### config.mk
export PLATFORM = ihp-sg13g2
export DESIGN_NAME = stream_src_gen
export DESIGN_NICKNAME = d
export VERILOG_FILES = /design/src/rtl/stream_pkg.sv /design/src/rtl/lfsr16.sv /design/src/rtl/stream_src_gen.sv
export SDC_FILE = /design/constraint.sdc
export NUM_CORES = 1
export LEC_CHECK = 0
export BUFFER_PORTS_ARGS = -buffer_cell sg13g2_buf_2
export CORE_UTILIZATION = 32
export DETAILED_ROUTE_END_ITERATION = 6
export MAX_ROUTING_LAYER = Metal4
export PLACE_DENSITY = 0.59
export SETUP_SLACK_MARGIN = 0.2
export SLEW_MARGIN = 10
export SYNTH_ARGS = -nofsm -noshare
export SYNTH_HDL_FRONTEND = slang
export SYNTH_SLANG_ARGS = --single-unit
### constraint.sdc
create_clock -name clk -period 2.8 [get_ports clk]
set_input_delay 0.14 -clock clk [delete_from_list [all_inputs] [get_ports clk]]
set_output_delay 0.14 -clock clk [all_outputs]
set_load 0.1 [all_outputs]
### src/rtl/stream_pkg.sv
// Shared definitions for the stream source generators: traffic modes, FSM
// states and the 16-bit gap LFSR polynomial.
package stream_pkg;

  typedef enum logic [1:0] {
    MODE_CONT  = 2'd0,
    MODE_GAP   = 2'd1,
    MODE_BURST = 2'd2,
    MODE_RAND  = 2'd3
  } mode_t;

  typedef enum logic [1:0] {
    ST_IDLE = 2'd0,
    ST_SEND = 2'd1,
    ST_GAP  = 2'd2
  } state_t;

  // Taps 16,14,13,11 of a right-shifting Fibonacci LFSR land on bits 0,2,3,5.
  localparam logic [15:0] LFSR_TAPS = 16'h002D;

  function automatic logic [15:0] lfsr_next(input logic [15:0] q);
    return {^(q & LFSR_TAPS), q[15:1]};
  endfunction

endpackage

### src/rtl/lfsr16.sv
// 16-bit Fibonacci LFSR with synchronous load (priority) and step enable.
module lfsr16
  import stream_pkg::*;
#(
  parameter logic [15:0] RST_VAL = 16'hACE1
) (
  input  logic        clk,
  input  logic        rst_n,
  input  logic        load,
  input  logic [15:0] seed,
  input  logic        advance,
  output logic [15:0] q
);

  always_ff @(posedge clk or negedge rst_n) begin
    if (!rst_n) begin
      q <= RST_VAL;
    end else if (load) begin
      q <= seed;
    end else if (advance) begin
      q <= lfsr_next(q);
    end
  end

endmodule

### src/rtl/stream_src_gen.sv
// Valid/ready stream source producing an incrementing pattern with
// continuous, gapped, counted-burst and pseudo-random-gap traffic modes.
//
// state   | meaning
// --------+-----------------------------------------------------------
// ST_IDLE | not generating; waits for start
// ST_SEND | valid=1, beat presented and held until the handshake
// ST_GAP  | valid=0 between beats (GAP: one cycle, RAND: until LFSR[0]=1)
module stream_src_gen
  import stream_pkg::*;
#(
  parameter int              DATA_W    = 32,
  parameter int              LEN_W     = 8,
  parameter logic [DATA_W-1:0] START_VAL = {{(DATA_W-1){1'b0}}, 1'b1},
  parameter logic [15:0]     LFSR_SEED = 16'hACE1
) (
  input  logic              clk,
  input  logic              rst_n,
  input  logic              start,
  input  logic              stop,
  input  logic [1:0]        mode,
  input  logic [LEN_W-1:0]  burst_len,
  output logic [DATA_W-1:0] data,
  output logic              valid,
  output logic              last,
  input  logic              ready,
  output logic              busy,
  output logic [LEN_W-1:0]  beat_cnt
);

  state_t             state;
  mode_t              mode_q;
  mode_t              mode_in;
  logic [LEN_W-1:0]   len_q;
  logic [DATA_W-1:0]  cnt;
  logic [DATA_W-1:0]  cnt_nxt;
  logic [LEN_W-1:0]   beat_nxt;
  logic [15:0]        lfsr_q;
  logic [15:0]        lfsr_peek;
  logic               hs;
  logic               lfsr_load;
  logic               lfsr_adv;

  assign mode_in   = mode_t'(mode);
  assign hs        = valid & ready;
  assign cnt_nxt   = cnt + 1'b1;
  assign beat_nxt  = beat_cnt + 1'b1;
  assign lfsr_peek = lfsr_next(lfsr_q);
  assign lfsr_load = (state == ST_IDLE) & start;
  // The LFSR value seen in a gap cycle is always a fresh one, so a beat's
  // own LFSR bit never re-triggers the cycle right after its handshake.
  assign lfsr_adv  = (mode_q == MODE_RAND) &
                     ((state == ST_GAP) | ((state == ST_SEND) & hs));

  lfsr16 #(.RST_VAL(LFSR_SEED)) u_lfsr (
    .clk     (clk),
    .rst_n   (rst_n),
    .load    (lfsr_load),
    .seed    (LFSR_SEED),
    .advance (lfsr_adv),
    .q       (lfsr_q)
  );

  always_ff @(posedge clk or negedge rst_n) begin
    if (!rst_n) begin
      state    <= ST_IDLE;
      mode_q   <= MODE_CONT;
      len_q    <= '0;
      cnt      <= START_VAL;
      data     <= '0;
      valid    <= 1'b0;
      last     <= 1'b0;
      busy     <= 1'b0;
      beat_cnt <= '0;
    end else begin
      case (state)
        ST_IDLE: begin
          if (start) begin
            mode_q   <= mode_in;
            len_q    <= burst_len;
            cnt      <= START_VAL;
            data     <= START_VAL;
            beat_cnt <= '0;
            busy     <= 1'b1;
            last     <= (mode_in == MODE_BURST) && (burst_len == '0);
            if ((mode_in == MODE_RAND) && !LFSR_SEED[0]) begin
              state <= ST_GAP;
              valid <= 1'b0;
            end else begin
              state <= ST_SEND;
              valid <= 1'b1;
            end
          end
        end
        ST_SEND: begin
          if (hs) begin
            cnt      <= cnt_nxt;
            data     <= cnt_nxt;
            beat_cnt <= beat_nxt;
            if (mode_q == MODE_BURST) begin
              if (last) begin
                state <= ST_IDLE;
                valid <= 1'b0;
                last  <= 1'b0;
                busy  <= 1'b0;
              end else begin
                last <= (beat_nxt == len_q);
              end
            end else if (stop) begin
              state <= ST_IDLE;
              valid <= 1'b0;
              busy  <= 1'b0;
            end else if (mode_q != MODE_CONT) begin
              state <= ST_GAP;
              valid <= 1'b0;
            end
          end
        end
        ST_GAP: begin
          if (stop) begin
            state <= ST_IDLE;
            busy  <= 1'b0;
          end else if ((mode_q == MODE_GAP) || lfsr_peek[0]) begin
            state <= ST_SEND;
            valid <= 1'b1;
          end
        end
        default: begin
          state <= ST_IDLE;
          valid <= 1'b0;
          last  <= 1'b0;
          busy  <= 1'b0;
        end
      endcase
    end
  end

endmodule

== After elaboration in Yosys (flattened, before gate mapping) ==
Cells that the tools add are included.

* Register bits: 103
* Bits of input ports: 15
* Output and inout bits: 43
* Logic and storage cells: 82

* Add/subtract/negate cells: 2
* Eq/ne operators: 15
* Muxes and demuxes: 35
* Bitwise logic cells: 6
* Reduce and logical (&&, ||, !) cells: 14

{| class="wikitable"
|+ Operator list
! operator !! count
|-
| 32-bit 2-to-1 mux || 2
|-
| 32-bit case mux with 2 select lines || 1
|-
| 32-bit by 1-bit adder with 32-bit output, second input constant || 1
|-
| 16-bit 2-to-1 mux || 2
|-
| 2-bit 2-to-1 mux || 8
|-
| 8-bit 2-to-1 mux || 2
|-
| 8-bit case mux with 2 select lines || 1
|-
| 16-bit XOR reduction || 1
|-
| 1-bit 2-to-1 mux || 15
|-
| 1-bit case mux with 3 select lines || 3
|-
| 8-bit by 1-bit adder with 8-bit output, second input constant || 1
|-
| 2-bit equality test, second input constant || 4
|-
| 8-bit equality test || 1
|-
| 8-bit zero test || 1
|-
| 2-bit inequality test, second input constant || 3
|-
| 2-bit case mux with 3 select lines || 1
|-
| 3-bit AND reduction || 2
|-
| 6-bit AND reduction || 1
|-
| 2-bit nonzero test || 3
|-
| 5-bit AND reduction || 1
|-
| 1-bit AND || 4
|-
| 2-bit by 1-bit equality test with 1-bit output, second input constant || 2
|-
| 2-bit by 1-bit inequality test with 1-bit output, second input constant || 2
|-
| 4-bit by 2-bit inequality test with 1-bit output, second input constant || 1
|-
| 9 further kinds || 9
|}

== Depth between registers and ports, before layout ==
Gate-level depths: netlist of run 1.

* Depth after elaboration: 6
* Mapped depth: 8
* Mapped depth without buffers: 5

== By module ==
Synthesis of run 1 repeated with hierarchy kept, for this count alone.

* Cells, all modules: 447
* Area total of the unflattened synthesis: 7297.3 um^2

{| class="wikitable"
|+ By module, submodules not included
! module !! times used !! cells an instance !! area an instance (um^2) !! seq. area each (um^2)
|-
| stream_src_gen || 1 || 360 || 5735.1 || 2743.4
|-
| lfsr16 || 1 || 87 || 1562.2 || 783.8
|}

== Least setup slack after synthesis of run 1 ==
Ideal clock, no wire load.

* Kind: reg-to-reg
* From: register beat_cnt[0]
* To: register last
* Setup time: 0.124 ns
* Arrival: 1.353 ns
* Required time: 2.676 ns
* Setup slack: 1.323 ns
* Cell stages (with the launch flop): 8
* Path buffers: 2
* Clock period less this slack: 1.477 ns
* Cell sequence: dfrbpq_1 > buf_2 > and4_1 > buf_1 > and3_1 > mux2_1 > nand3_1 > o21ai_1

* Cells in the longest elaborated chain, start to end: 6

{| class="wikitable"
|+ RTL lines
! what !! line !! RTL
|-
| from (decl) || stream_src_gen.sv:28 || <nowiki>output logic [LEN_W-1:0] beat_cnt</nowiki>
|-
| from (signal assigned) || stream_src_gen.sv:99 || <nowiki>beat_cnt <= beat_nxt;</nowiki>
|-
| 8-bit by 1-bit adder with 8-bit output || stream_src_gen.sv:47 || <nowiki>assign beat_nxt = beat_cnt + 1'b1;</nowiki>
|-
| 8-bit equality test || stream_src_gen.sv:107 || <nowiki>last <= (beat_nxt == len_q);</nowiki>
|-
| 1-bit 2-to-1 mux || stream_src_gen.sv:101 || <nowiki>if (last) begin</nowiki>
|-
| 1-bit 2-to-1 mux || stream_src_gen.sv:100 || <nowiki>if (mode_q == MODE_BURST) begin</nowiki>
|-
| 1-bit 2-to-1 mux || stream_src_gen.sv:96 || <nowiki>if (hs) begin</nowiki>
|-
| 1-bit case mux with 3 select lines || stream_src_gen.sv:76 || <nowiki>case (state)</nowiki>
|-
| to (signal assigned) || stream_src_gen.sv:85 || <nowiki>last <= (mode_in == MODE_BURST) && (burst_len == '0);</nowiki>
|-
| to (signal assigned) || stream_src_gen.sv:107 ||
|-
| to (decl) || stream_src_gen.sv:25 || <nowiki>output logic last,</nowiki>
|}

Every way passes these cells. The select of a mux whose other input is x is not followed.
A chain may end at the register's enable or synchronous reset.

== Worst setup path in the final report of run 1 ==
* From: register valid
* To: register cnt[31]

* Cells in the longest elaborated chain, start to end: 3

{| class="wikitable"
|+ RTL lines
! what !! line !! RTL
|-
| from (decl) || stream_src_gen.sv:24 || <nowiki>output logic valid,</nowiki>
|-
| from (signal assigned) || stream_src_gen.sv:71 || <nowiki>valid <= 1'b0;</nowiki>
|-
| from (signal assigned) || stream_src_gen.sv:88 || <nowiki>valid <= 1'b0;</nowiki>
|-
| from (signal assigned) || stream_src_gen.sv:91 || <nowiki>valid <= 1'b1;</nowiki>
|-
| 1-bit AND || stream_src_gen.sv:45 || <nowiki>assign hs = valid & ready;</nowiki>
|-
| 2-bit inequality test (no source line) || -- ||
|-
| 3-bit AND reduction (no source line) || -- ||
|-
| to (signal assigned) || stream_src_gen.sv:97 || <nowiki>cnt <= cnt_nxt;</nowiki>
|-
| to (decl) || stream_src_gen.sv:35 || <nowiki>logic [DATA_W-1:0] cnt;</nowiki>
|}

Every way passes these cells.

==> qor.yml, run 1 <==
run_status:
  status: "complete, but fails checks"
  violations: "fanout limit"
critical_path:
  crit_family: "simple AND/OR/NAND/NOR gates"
  worstSetupPathType: "reg2reg"
  slowest_stage: "dfrbpq_1"
  startpoint_type: "register"
  endpoint_kind: "register"
  max_stage_delay_ns: 0.22
  critical_path_arrival_ns: 1.69
  cp.required_ns: 2.97
  crit_buf_inv: 2
  path_cells: "nand3_1, a21oi_2, buf_1, buf_1, and4_1, nand3_1, mux2_1"
  worstReg2RegStart: "valid"
  crit_fanout: 8
  setup.worst_path.start: "valid"
routing:
  wire_per_inst_um: 27.0
  drt.antenna.violating_nets: 0
  drc: 0
  drt-total-wl_um: 13000
  dr.pass1.iters: 4
  drt_iter0_drc: 168
  post_drt_via_cell_ratio: 6.18
  dr_total_vias: 2986
final_layout:
  drive_gt1_frac: 0.166
  antenna_cells: 0
  nFillCells: 1336
  syn_to_final_growth_pct: 17.0
  nNetsFinal: 492
timing:
  tightest_slew_ns: 0.439
  finalHoldViolCount: 0
  min_period_ns: 1.51
  tns_ns: 0
  rsz0062_at_grt: "no"
  skew_ns: 0.00446
  setup_viol: 0
  finalMaxSlewViolations: 0
  slew_headroom: 0.825
  max_freq_ghz: 0.661
  drv_fanout: 1
  fin_crit_sh: 0.540
floorplan:
  coreArea_mm2: 0.0210
  rows: 38
  ios: 58
  fp.dieH_um: 182
  start_util: 0.328
  die_area_mm2: 0.0331
  die_x_um: 182
  taps: 0
synthesis:
  syn_area_mm2: 0.00690
  synth-xor-area-share: 0.0547
  synthTopCellsByArea: "dfrbpq_1 (51%), o21ai_1 (6.0%), mux2_1 (5.8%)"
  synth_comb_area_leader: "simple AND/OR/NAND/NOR gates"
  synth_compound_area_frac: 0.0857
  avgSynthCellArea_um2: 16.4
  synth_seq_cells: 72
  synth_nets: 435
  synth_top_area_share: 0.511
  synth.distinct_cells: 31
  yosysSeqAreaShare: 0.511
  synth_top_area_cell: "dfrbpq_1"
  synth_mux_area_frac: 0.0579
  synth-simple-area-share: 0.221
  syn_inst: 420
  yosys_warnings: 1
clocking:
  tritoncts: "built"
  clkSinkCount: 72
  cts_max_level: 4
  clock_latency_ns: 0.29
  cts-root-buf: "buf_8"
  clk_path_buf_depth: 2
  cts_made_buffers: 17
  clk_pin_slew_worst_paths_ns: 0.03
  post_cts_resized: 0
global_routing:
  grt_overflow: 0
  grt_max_degree: 17
  grt_usage: 0.0777
  grt_pass1_wl_um: 21000
  grt_antenna_before_repair: 0
  grt_pass1_vias: 3138
placement:
  place.gp.congestion: 0.596
  portBuffers: 57
  dpl.hpwl_um: 10100
power_and_ir_drop:
  vdd_drop_max_v: 0.00383
  power.density_mw_per_mm2: 469
  total_power_mw: 3.79
  power_leakage_nw: 854
job:
  maxCapViolations: 0
worst_hold_path:
  worstHoldPathType: "in2reg"
  hold_start: "mode[1]"
[kinds of logic after synthesis]
family | count (synthesis)
simple gates | 166
flops | 72
buf+inv | 71
compound gates | 63
xor+xnor | 26
mux | 22
[where the power goes]
| group | total [mW] | internal (mW) | switching [mW] |
|---|---|---|---|
| Clock | 1.22 | 0.862 | 0.355 |
| Sequential | 1.79 | 1.68 | 0.111 |
| Combinational | 0.781 | 0.287 | 0.494 |
[registers in the layout, indices dropped and copies added, names as in the netlist]
signal and count:
u_lfsr.q 16, valid 1, data 31, state 2, beat_cnt 8, mode_q 2
busy 1, cnt 2, last 1, len_q 8
[repair_timing]
action | 4_1_cts | 5_1_grt
setup endpoints to repair | 0 | 0
hold buffers | 0 | 1
setup buffers | 0 | 0
endpoints found under the hold margin | 0 | 1
[final cells by class]
| type | count | area [µm²] | share of cell area |
|---|---|---|---|
| Sequential cell | 72 | 3530 | 0.437 |
| Multi-Input combinational cell | 277 | 2890 | 0.358 |
| Clock buffer | 17 | 749 | 0.0928 |
| Timing Repair Buffer | 87 | 744 | 0.0921 |
| Inverter | 22 | 120 | 0.0148 |
| Clock inverter | 8 | 43.5 | 0.00539 |
[placed cells by master, fill, tap and decap left out, drive strengths merged, types with 8 or more instances in the layout]
cell type    n
dfrbpq      72
nand4       10
nand3       39
a21oi       12
nand2b       9
mux2        22
nand2       21
inv         30
xnor2       16
nor2        37
and2        11
xor2        10
nor4         8
o21ai       46
buf        103
[per-layer routing]
metal	global-route usage	vias up	wire length, µm
Metal4	0.000272	0	102
Metal3	0.0908	22	5950
Metal2	0.138	1371	6980
Metal5	-	-	0
Metal1	-	1593	-
[metrics by stage]
step | hold WS [ns] | instances | utilization | cell area [µm²] | setup slack [ns]
final | 0.0409 | 483 | 0.384 | 8070 | 1.29
after global routing | 0.0117 | 483 | 0.384 | 8070 | 1.13
after CTS | 0.000405 | 482 | 0.383 | 8060 | 1.29
after detailed placement | 0.267 | 457 | 0.345 | 7260 | 1.29
after global placement | 0.264 | 457 | 0.345 | 7260 | 1.37
after floorplan | 0.196 | 420 | - | 6900 | 1.32
[Yosys cell counts]
library cell	instances
buf_2	3
a21oi_2	1
o21ai_1	46
dfrbpq_1	72
or3_1	1
nand2b_1	9
nor2b_1	6
nor2b_2	1
nor2_1	35
or2_2	1
inv_1	22
nor2_2	2
a21o_1	3
and2_1	11
a22oi_1	2
buf_1	46
nor4_1	8
nor3_1	5
and4_1	4
nand4_1	10
xnor2_1	16
nor3_2	1
a21oi_1	11
mux2_1	22
xor2_1	10
or4_1	4
or2_1	2
nand2_1	21
and3_1	3
nand3b_1	3
nand3_1	39
[worst paths after layout]
check	slack, ns	end	cells past startpoint
setup / recovery	1.29	cnt[31]	7
hold / removal	0.04	mode_q[1]	3
min in group asynchronous	0.08	data[7]	1
max in group asynchronous	1.94	len_q[3]	4
hold reg to reg	0.27	u_lfsr.q[12]	1
setup reg to reg	1.29	cnt[31]	7
[worst min-delay path, stage by stage]
cell and delay, ns:
buf_2 0.06, nand2_1 0.03, o21ai_1 0.05
Note: power is estimated with default switching activity, not from simulation.
==> run 2: changes to the inputs <==
Settings changed: ABC_AREA from default to 1.
Clock period 2.8 ns to 1.41 ns, I/O delays scaled along.
==> qor.yml, run 2 <==
placement:
  dpl.hpwl_um: 9560
  place.gp.congestion: 0.574
  dp.cells: 499
  portBuffers: 57
  dp_slack_ns: -0.318
timing:
  tightest_slew_ns: 0.264
  hold_ws_ns: 0.0315
  tns_ns: -3.89
  max_freq_ghz: 0.583
  rsz0062_at_grt: "yes"
  min_period_ns: 1.71
  finalHoldViolCount: 0
  fin_crit_sh: 1.22
  setup_ws_ns: -0.304
  finalMaxSlewViolations: 0
  skew_ns: 0.00463
  drv_fanout: 1
  slew_headroom: 0.895
  setup_viol: 20
synthesis:
  synth.distinct_cells: 26
  yosys-top-cells-count: "dfrbpq_1 (72), nand2_1 (61), inv_1 (58)"
  synth_top_area_share: 0.553
  yosys_warnings: 1
  synthFlopType: "dfrbpq_1"
  avgSynthCellArea_um2: 15.3
  synthTopCellsByArea: "dfrbpq_1 (55%), nand2_1 (6.9%), o21ai_1 (6.3%)"
  synth_top_area_cell: "dfrbpq_1"
  synth_nets: 431
  synth_seq_cells: 72
  synthMostInstantiatedCell: "dfrbpq_1"
  syn_area_mm2: 0.00637
  yosysSeqAreaShare: 0.553
  syn_inst: 416
floorplan:
  coreArea_mm2: 0.0191
  fp.dieH_um: 176
  rows: 36
  taps: 0
  start_util: 0.333
  die_area_mm2: 0.0310
  ios: 58
  die_x_um: 176
routing:
  dr.max_layer_used: "Metal4"
  dr_total_vias: 3146
  wire_per_inst_um: 23.1
  wl_metal3_um: 5510
  drc: 0
  wl_metal2_um: 7500
  drt_iter0_drc: 181
  drt.antenna.violating_nets: 0
  dr_wl_metal4_um: 371
  dr.pass1.iters: 4
  drt-total-wl_um: 13400
  post_drt_via_cell_ratio: 5.42
clocking:
  clk_path_buf_depth: 2
  clkSinkCount: 72
  tritoncts: "built"
  cts_made_buffers: 17
  cts-root-buf: "buf_8"
  cts_max_level: 4
  clk_pin_slew_worst_paths_ns: 0.03
  clock_latency_ns: 0.29
global_routing:
  grt_pass1_vias: 3313
  grt_overflow: 0
  grt_antenna_before_repair: 0
  grt_pass1_wl_um: 21400
  grt_max_degree: 17
  grt_usage: 0.0849
final_layout:
  most-common-layout-cells: "buf_2 (86), buf_1 (78), dfrbpq_1 (65)"
  largest_reg_flops: 31
  regMostFlops: "data"
  drive_gt1_frac: 0.283
  nNetsFinal: 582
  top_regs: "data (31), u_lfsr.q (16)"
  layout_commonest_cell: "buf_2"
  antenna_cells: 0
  instances_no_fill: 580
  syn_to_final_growth_pct: 35.9
run_status:
  status: "complete, but fails checks"
  violations: "fanout limit, setup timing"
power_and_ir_drop:
  power.density_mw_per_mm2: 882
  total_power_mw: 7.63
  power_leakage_nw: 708
  vdd_drop_max_v: 0.0304
critical_path:
  endpoint_kind: "register"
  cp_common_cell: "buf_2"
  crit_fanout: 2
  slowest_stage: "dfrbpq_2"
  path_cells: "inv_2, nand3_1, nor3_2, nand4_1, nor3_2, nand4_1, buf_1, buf_2, buf_2, buf_2, buf_1, buf_1, buf_2, nor2_2, nor2_2, nor3_2"
  cp.required_ns: 1.57
  startpoint_type: "register"
  worstSetupPathType: "reg2reg"
  critical_path_arrival_ns: 1.88
  max_stage_delay_ns: 0.18
worst_hold_path:
  worstHoldPathType: "in2reg"
job:
  maxCapViolations: 0
-- run 2: worst paths after layout --
check	to	cells past startpoint	slack (ns)	startpoint
max	data[14]	16	-0.30	cnt[0]
min	data[29]	3	0.03	start
max reg2reg	data[14]	16	-0.30	cnt[0]
min reg2reg	u_lfsr.q[9]	1	0.28	u_lfsr.q[10]
max in group asynchronous	data[11]	4	0.57	rst_n
min in group asynchronous	cnt[31]	2	0.35	rst_n
-- run 2: kinds of logic (layout without fill, tap and decap cells) --
logic type	Yosys count	in the layout	share of synthesized area
simple gates	160	160	0.212
xor+xnor	17	17	0.0387
flops	72	72	0.553
buf+inv	99	263	0.0968
compound gates	68	68	0.0990
-- run 2: power breakdown --
group	total, mW	internal [mW]	switching (mW)
clock network	2.50	1.77	0.735
logic	1.66	0.539	1.12
registers	3.47	3.32	0.152
total	7.63	5.62	2.01
-- run 2: routing by layer --
layer | vias up | GRT usage
Metal5 | - | -
Metal1 | 1689 | -
Metal2 | 1392 | 0.162
Metal4 | 0 | 0
Metal3 | 65 | 0.0905
-- run 2: final cells by class --
cell class,count,area (µm²)
Inverter,60,363
Multi-Input combinational cell,245,2390
Fill cell,1161,10500
Timing Repair Buffer,171,1530
Clock buffer,24,800
Clock inverter,8,43.5
Sequential cell,72,3540
-- run 2: critical path, delay by kind of cell (launching register included) --
kind                   cells  cell delay, ns
and+or+nand+nor            8            0.82
DFF                        1            0.18
buffers and inverters      8            0.57
-- run 2: what timing repair did --
item | CTS | global route
gates resized for setup | 23 | 45
hold buffers | 11 | 0
hold endpoints to repair | 11 | 0
pin swaps | 11 | 19
setup endpoints to repair | 37 | 59
setup buffers | 26 | 12
-- run 2: through the flow --
step | utilization | instance area [µm²]
finish | 0.453 | 8660
global route | 0.453 | 8660
CTS | 0.439 | 8410
detailed placement | 0.372 | 7130
global placement | 0.372 | 7130
floorplan | - | 6420
==> run 3: changes to the inputs <==
Settings changed: SKIP_CTS_REPAIR_TIMING from default to 1.
==> qor.yml, run 3 (synthesis results as in run 2) <==
routing:
  drc: 0
  wire_per_inst_um: 22.9
  dr_total_vias: 3043
  drt-total-wl_um: 12800
  drt_iter0_drc: 172
  dr.pass1.iters: 4
  post_drt_via_cell_ratio: 5.43
  drt.antenna.violating_nets: 0
floorplan:
  die_area_mm2: 0.0310
  rows: 36
  ios: 58
  die_x_um: 176
  taps: 0
  start_util: 0.333
  fp.dieH_um: 176
  coreArea_mm2: 0.0191
critical_path:
  worst-r2r-cell-count: 14
  critical_path_arrival_ns: 1.93
  r2r-end: "data[20]"
  worstSetupPathType: "reg2reg"
  startpoint_type: "register"
  reg2reg_slack_ns: -0.36
  setup.worst_path.start: "cnt[0]"
  cp-endpoint: "data[20]"
  endpoint_kind: "register"
  crit_fanout: 3
  worstReg2RegStart: "cnt[0]"
  cp.required_ns: 1.57
final_layout:
  layout_commonest_cell: "buf_2"
  seq_area_mm2: 0.00354
  design_area_mm2: 0.00851
  most-common-layout-cells: "buf_2 (80), dfrbpq_1 (65), buf_1 (65)"
  largest_reg_flops: 31
  syn_to_final_growth_pct: 33.4
  multi_input_area_mm2: 0.00240
  nNetsFinal: 562
  drive_gt1_frac: 0.288
  finish.utilization: 0.444
  top_regs: "data (31), u_lfsr.q (16)"
  nFillCells: 1178
  antenna_cells: 0
  instances_no_fill: 560
  regMostFlops: "data"
clocking:
  cts-root-buf: "buf_8"
  tritoncts: "built"
  clock_latency_ns: 0.30
  cts_made_buffers: 17
  cts_max_level: 4
  clk_path_buf_depth: 2
  clkSinkCount: 72
  clk_pin_slew_worst_paths_ns: 0.03
placement:
  place.gp.congestion: 0.574
  dpl.hpwl_um: 9560
  dp.cells: 499
  portBuffers: 57
  dp_slack_ns: -0.318
  place_area_mm2: 0.00713
timing:
  tns_ns: -3.28
  finalHoldViolCount: 0
  min_period_ns: 1.77
  setup_viol: 15
  fin_crit_sh: 1.25
  skew_ns: 0.00500
  drv_fanout: 1
  setup_ws_ns: -0.355
  finalMaxSlewViolations: 0
  rsz0062_at_grt: "yes"
  slew_headroom: 0.901
  max_freq_ghz: 0.567
  tightest_slew_ns: 0.248
run_status:
  violations: "fanout limit, setup timing"
  status: "complete, but fails checks"
global_routing:
  grt_overflow: 0
  grt_pass1_wl_um: 20200
  grt_max_degree: 17
  grt_pass1_vias: 3137
  grt_usage: 0.0801
  grt_antenna_before_repair: 0
worst_hold_path:
  worstHoldPathType: "in2reg"
job:
  maxCapViolations: 0
power_and_ir_drop:
  power_leakage_nw: 714
  power.density_mw_per_mm2: 897
  vdd_drop_max_v: 0.0220
## run 3: worst min path at each step
stage	start	to	slack, ns	cells past startpoint
after floorplan	start	data[29]	0.15	1
after global placement	burst_len[6]	len_q[6]	0.26	3
after detailed placement	burst_len[7]	len_q[7]	0.27	3
after CTS	burst_len[7]	len_q[7]	-0.05	3
after global routing	start	data[29]	0.04	3
final	start	data[29]	0.04	3
## run 3: critical path: stages, from the launching register on
cell and delay (ns):
dfrbpq_2 0.18, inv_2 0.03, nand3_1 0.10, nor3_2 0.10
nand4_1 0.20, nor3_2 0.11, nand4_1 0.15, nor3_2 0.11
nand4_1 0.17, buf_1 0.11, buf_2 0.08, nor2_2 0.06
and2_1 0.11, nor2_2 0.04, nor3_2 0.08
## run 3: stage by stage
step	power [mW]	hold WS (ns)
global placement	5.00	0.264
floorplan	4.56	0.153
finish	7.63	0.0381
global route	7.97	0.0390
CTS	7.55	-0.0519
detailed placement	5.02	0.269
## run 3: cell type report
| type | count | share of cell area |
|---|---|---|
| flip-flops and latches | 72 | 0.416 |
| multi-input cells | 245 | 0.282 |
| repair buffers | 151 | 0.160 |
| clock buffers | 24 | 0.0941 |
| inverters | 60 | 0.0418 |
| clock inverters | 8 | 0.00512 |
## run 3: power breakdown
group	total [mW]	switching, mW	internal [mW]
combinational	1.66	1.14	0.527
sequential	3.47	0.148	3.32
clock	2.50	0.731	1.77
## run 3: routing by layer
metal   track usage  routed length, µm  vias up
Metal5            -                  0        -
Metal2        0.149               7230     1345
Metal1            -                  -     1654
Metal3       0.0888               5400       44
Metal4            0                212        0
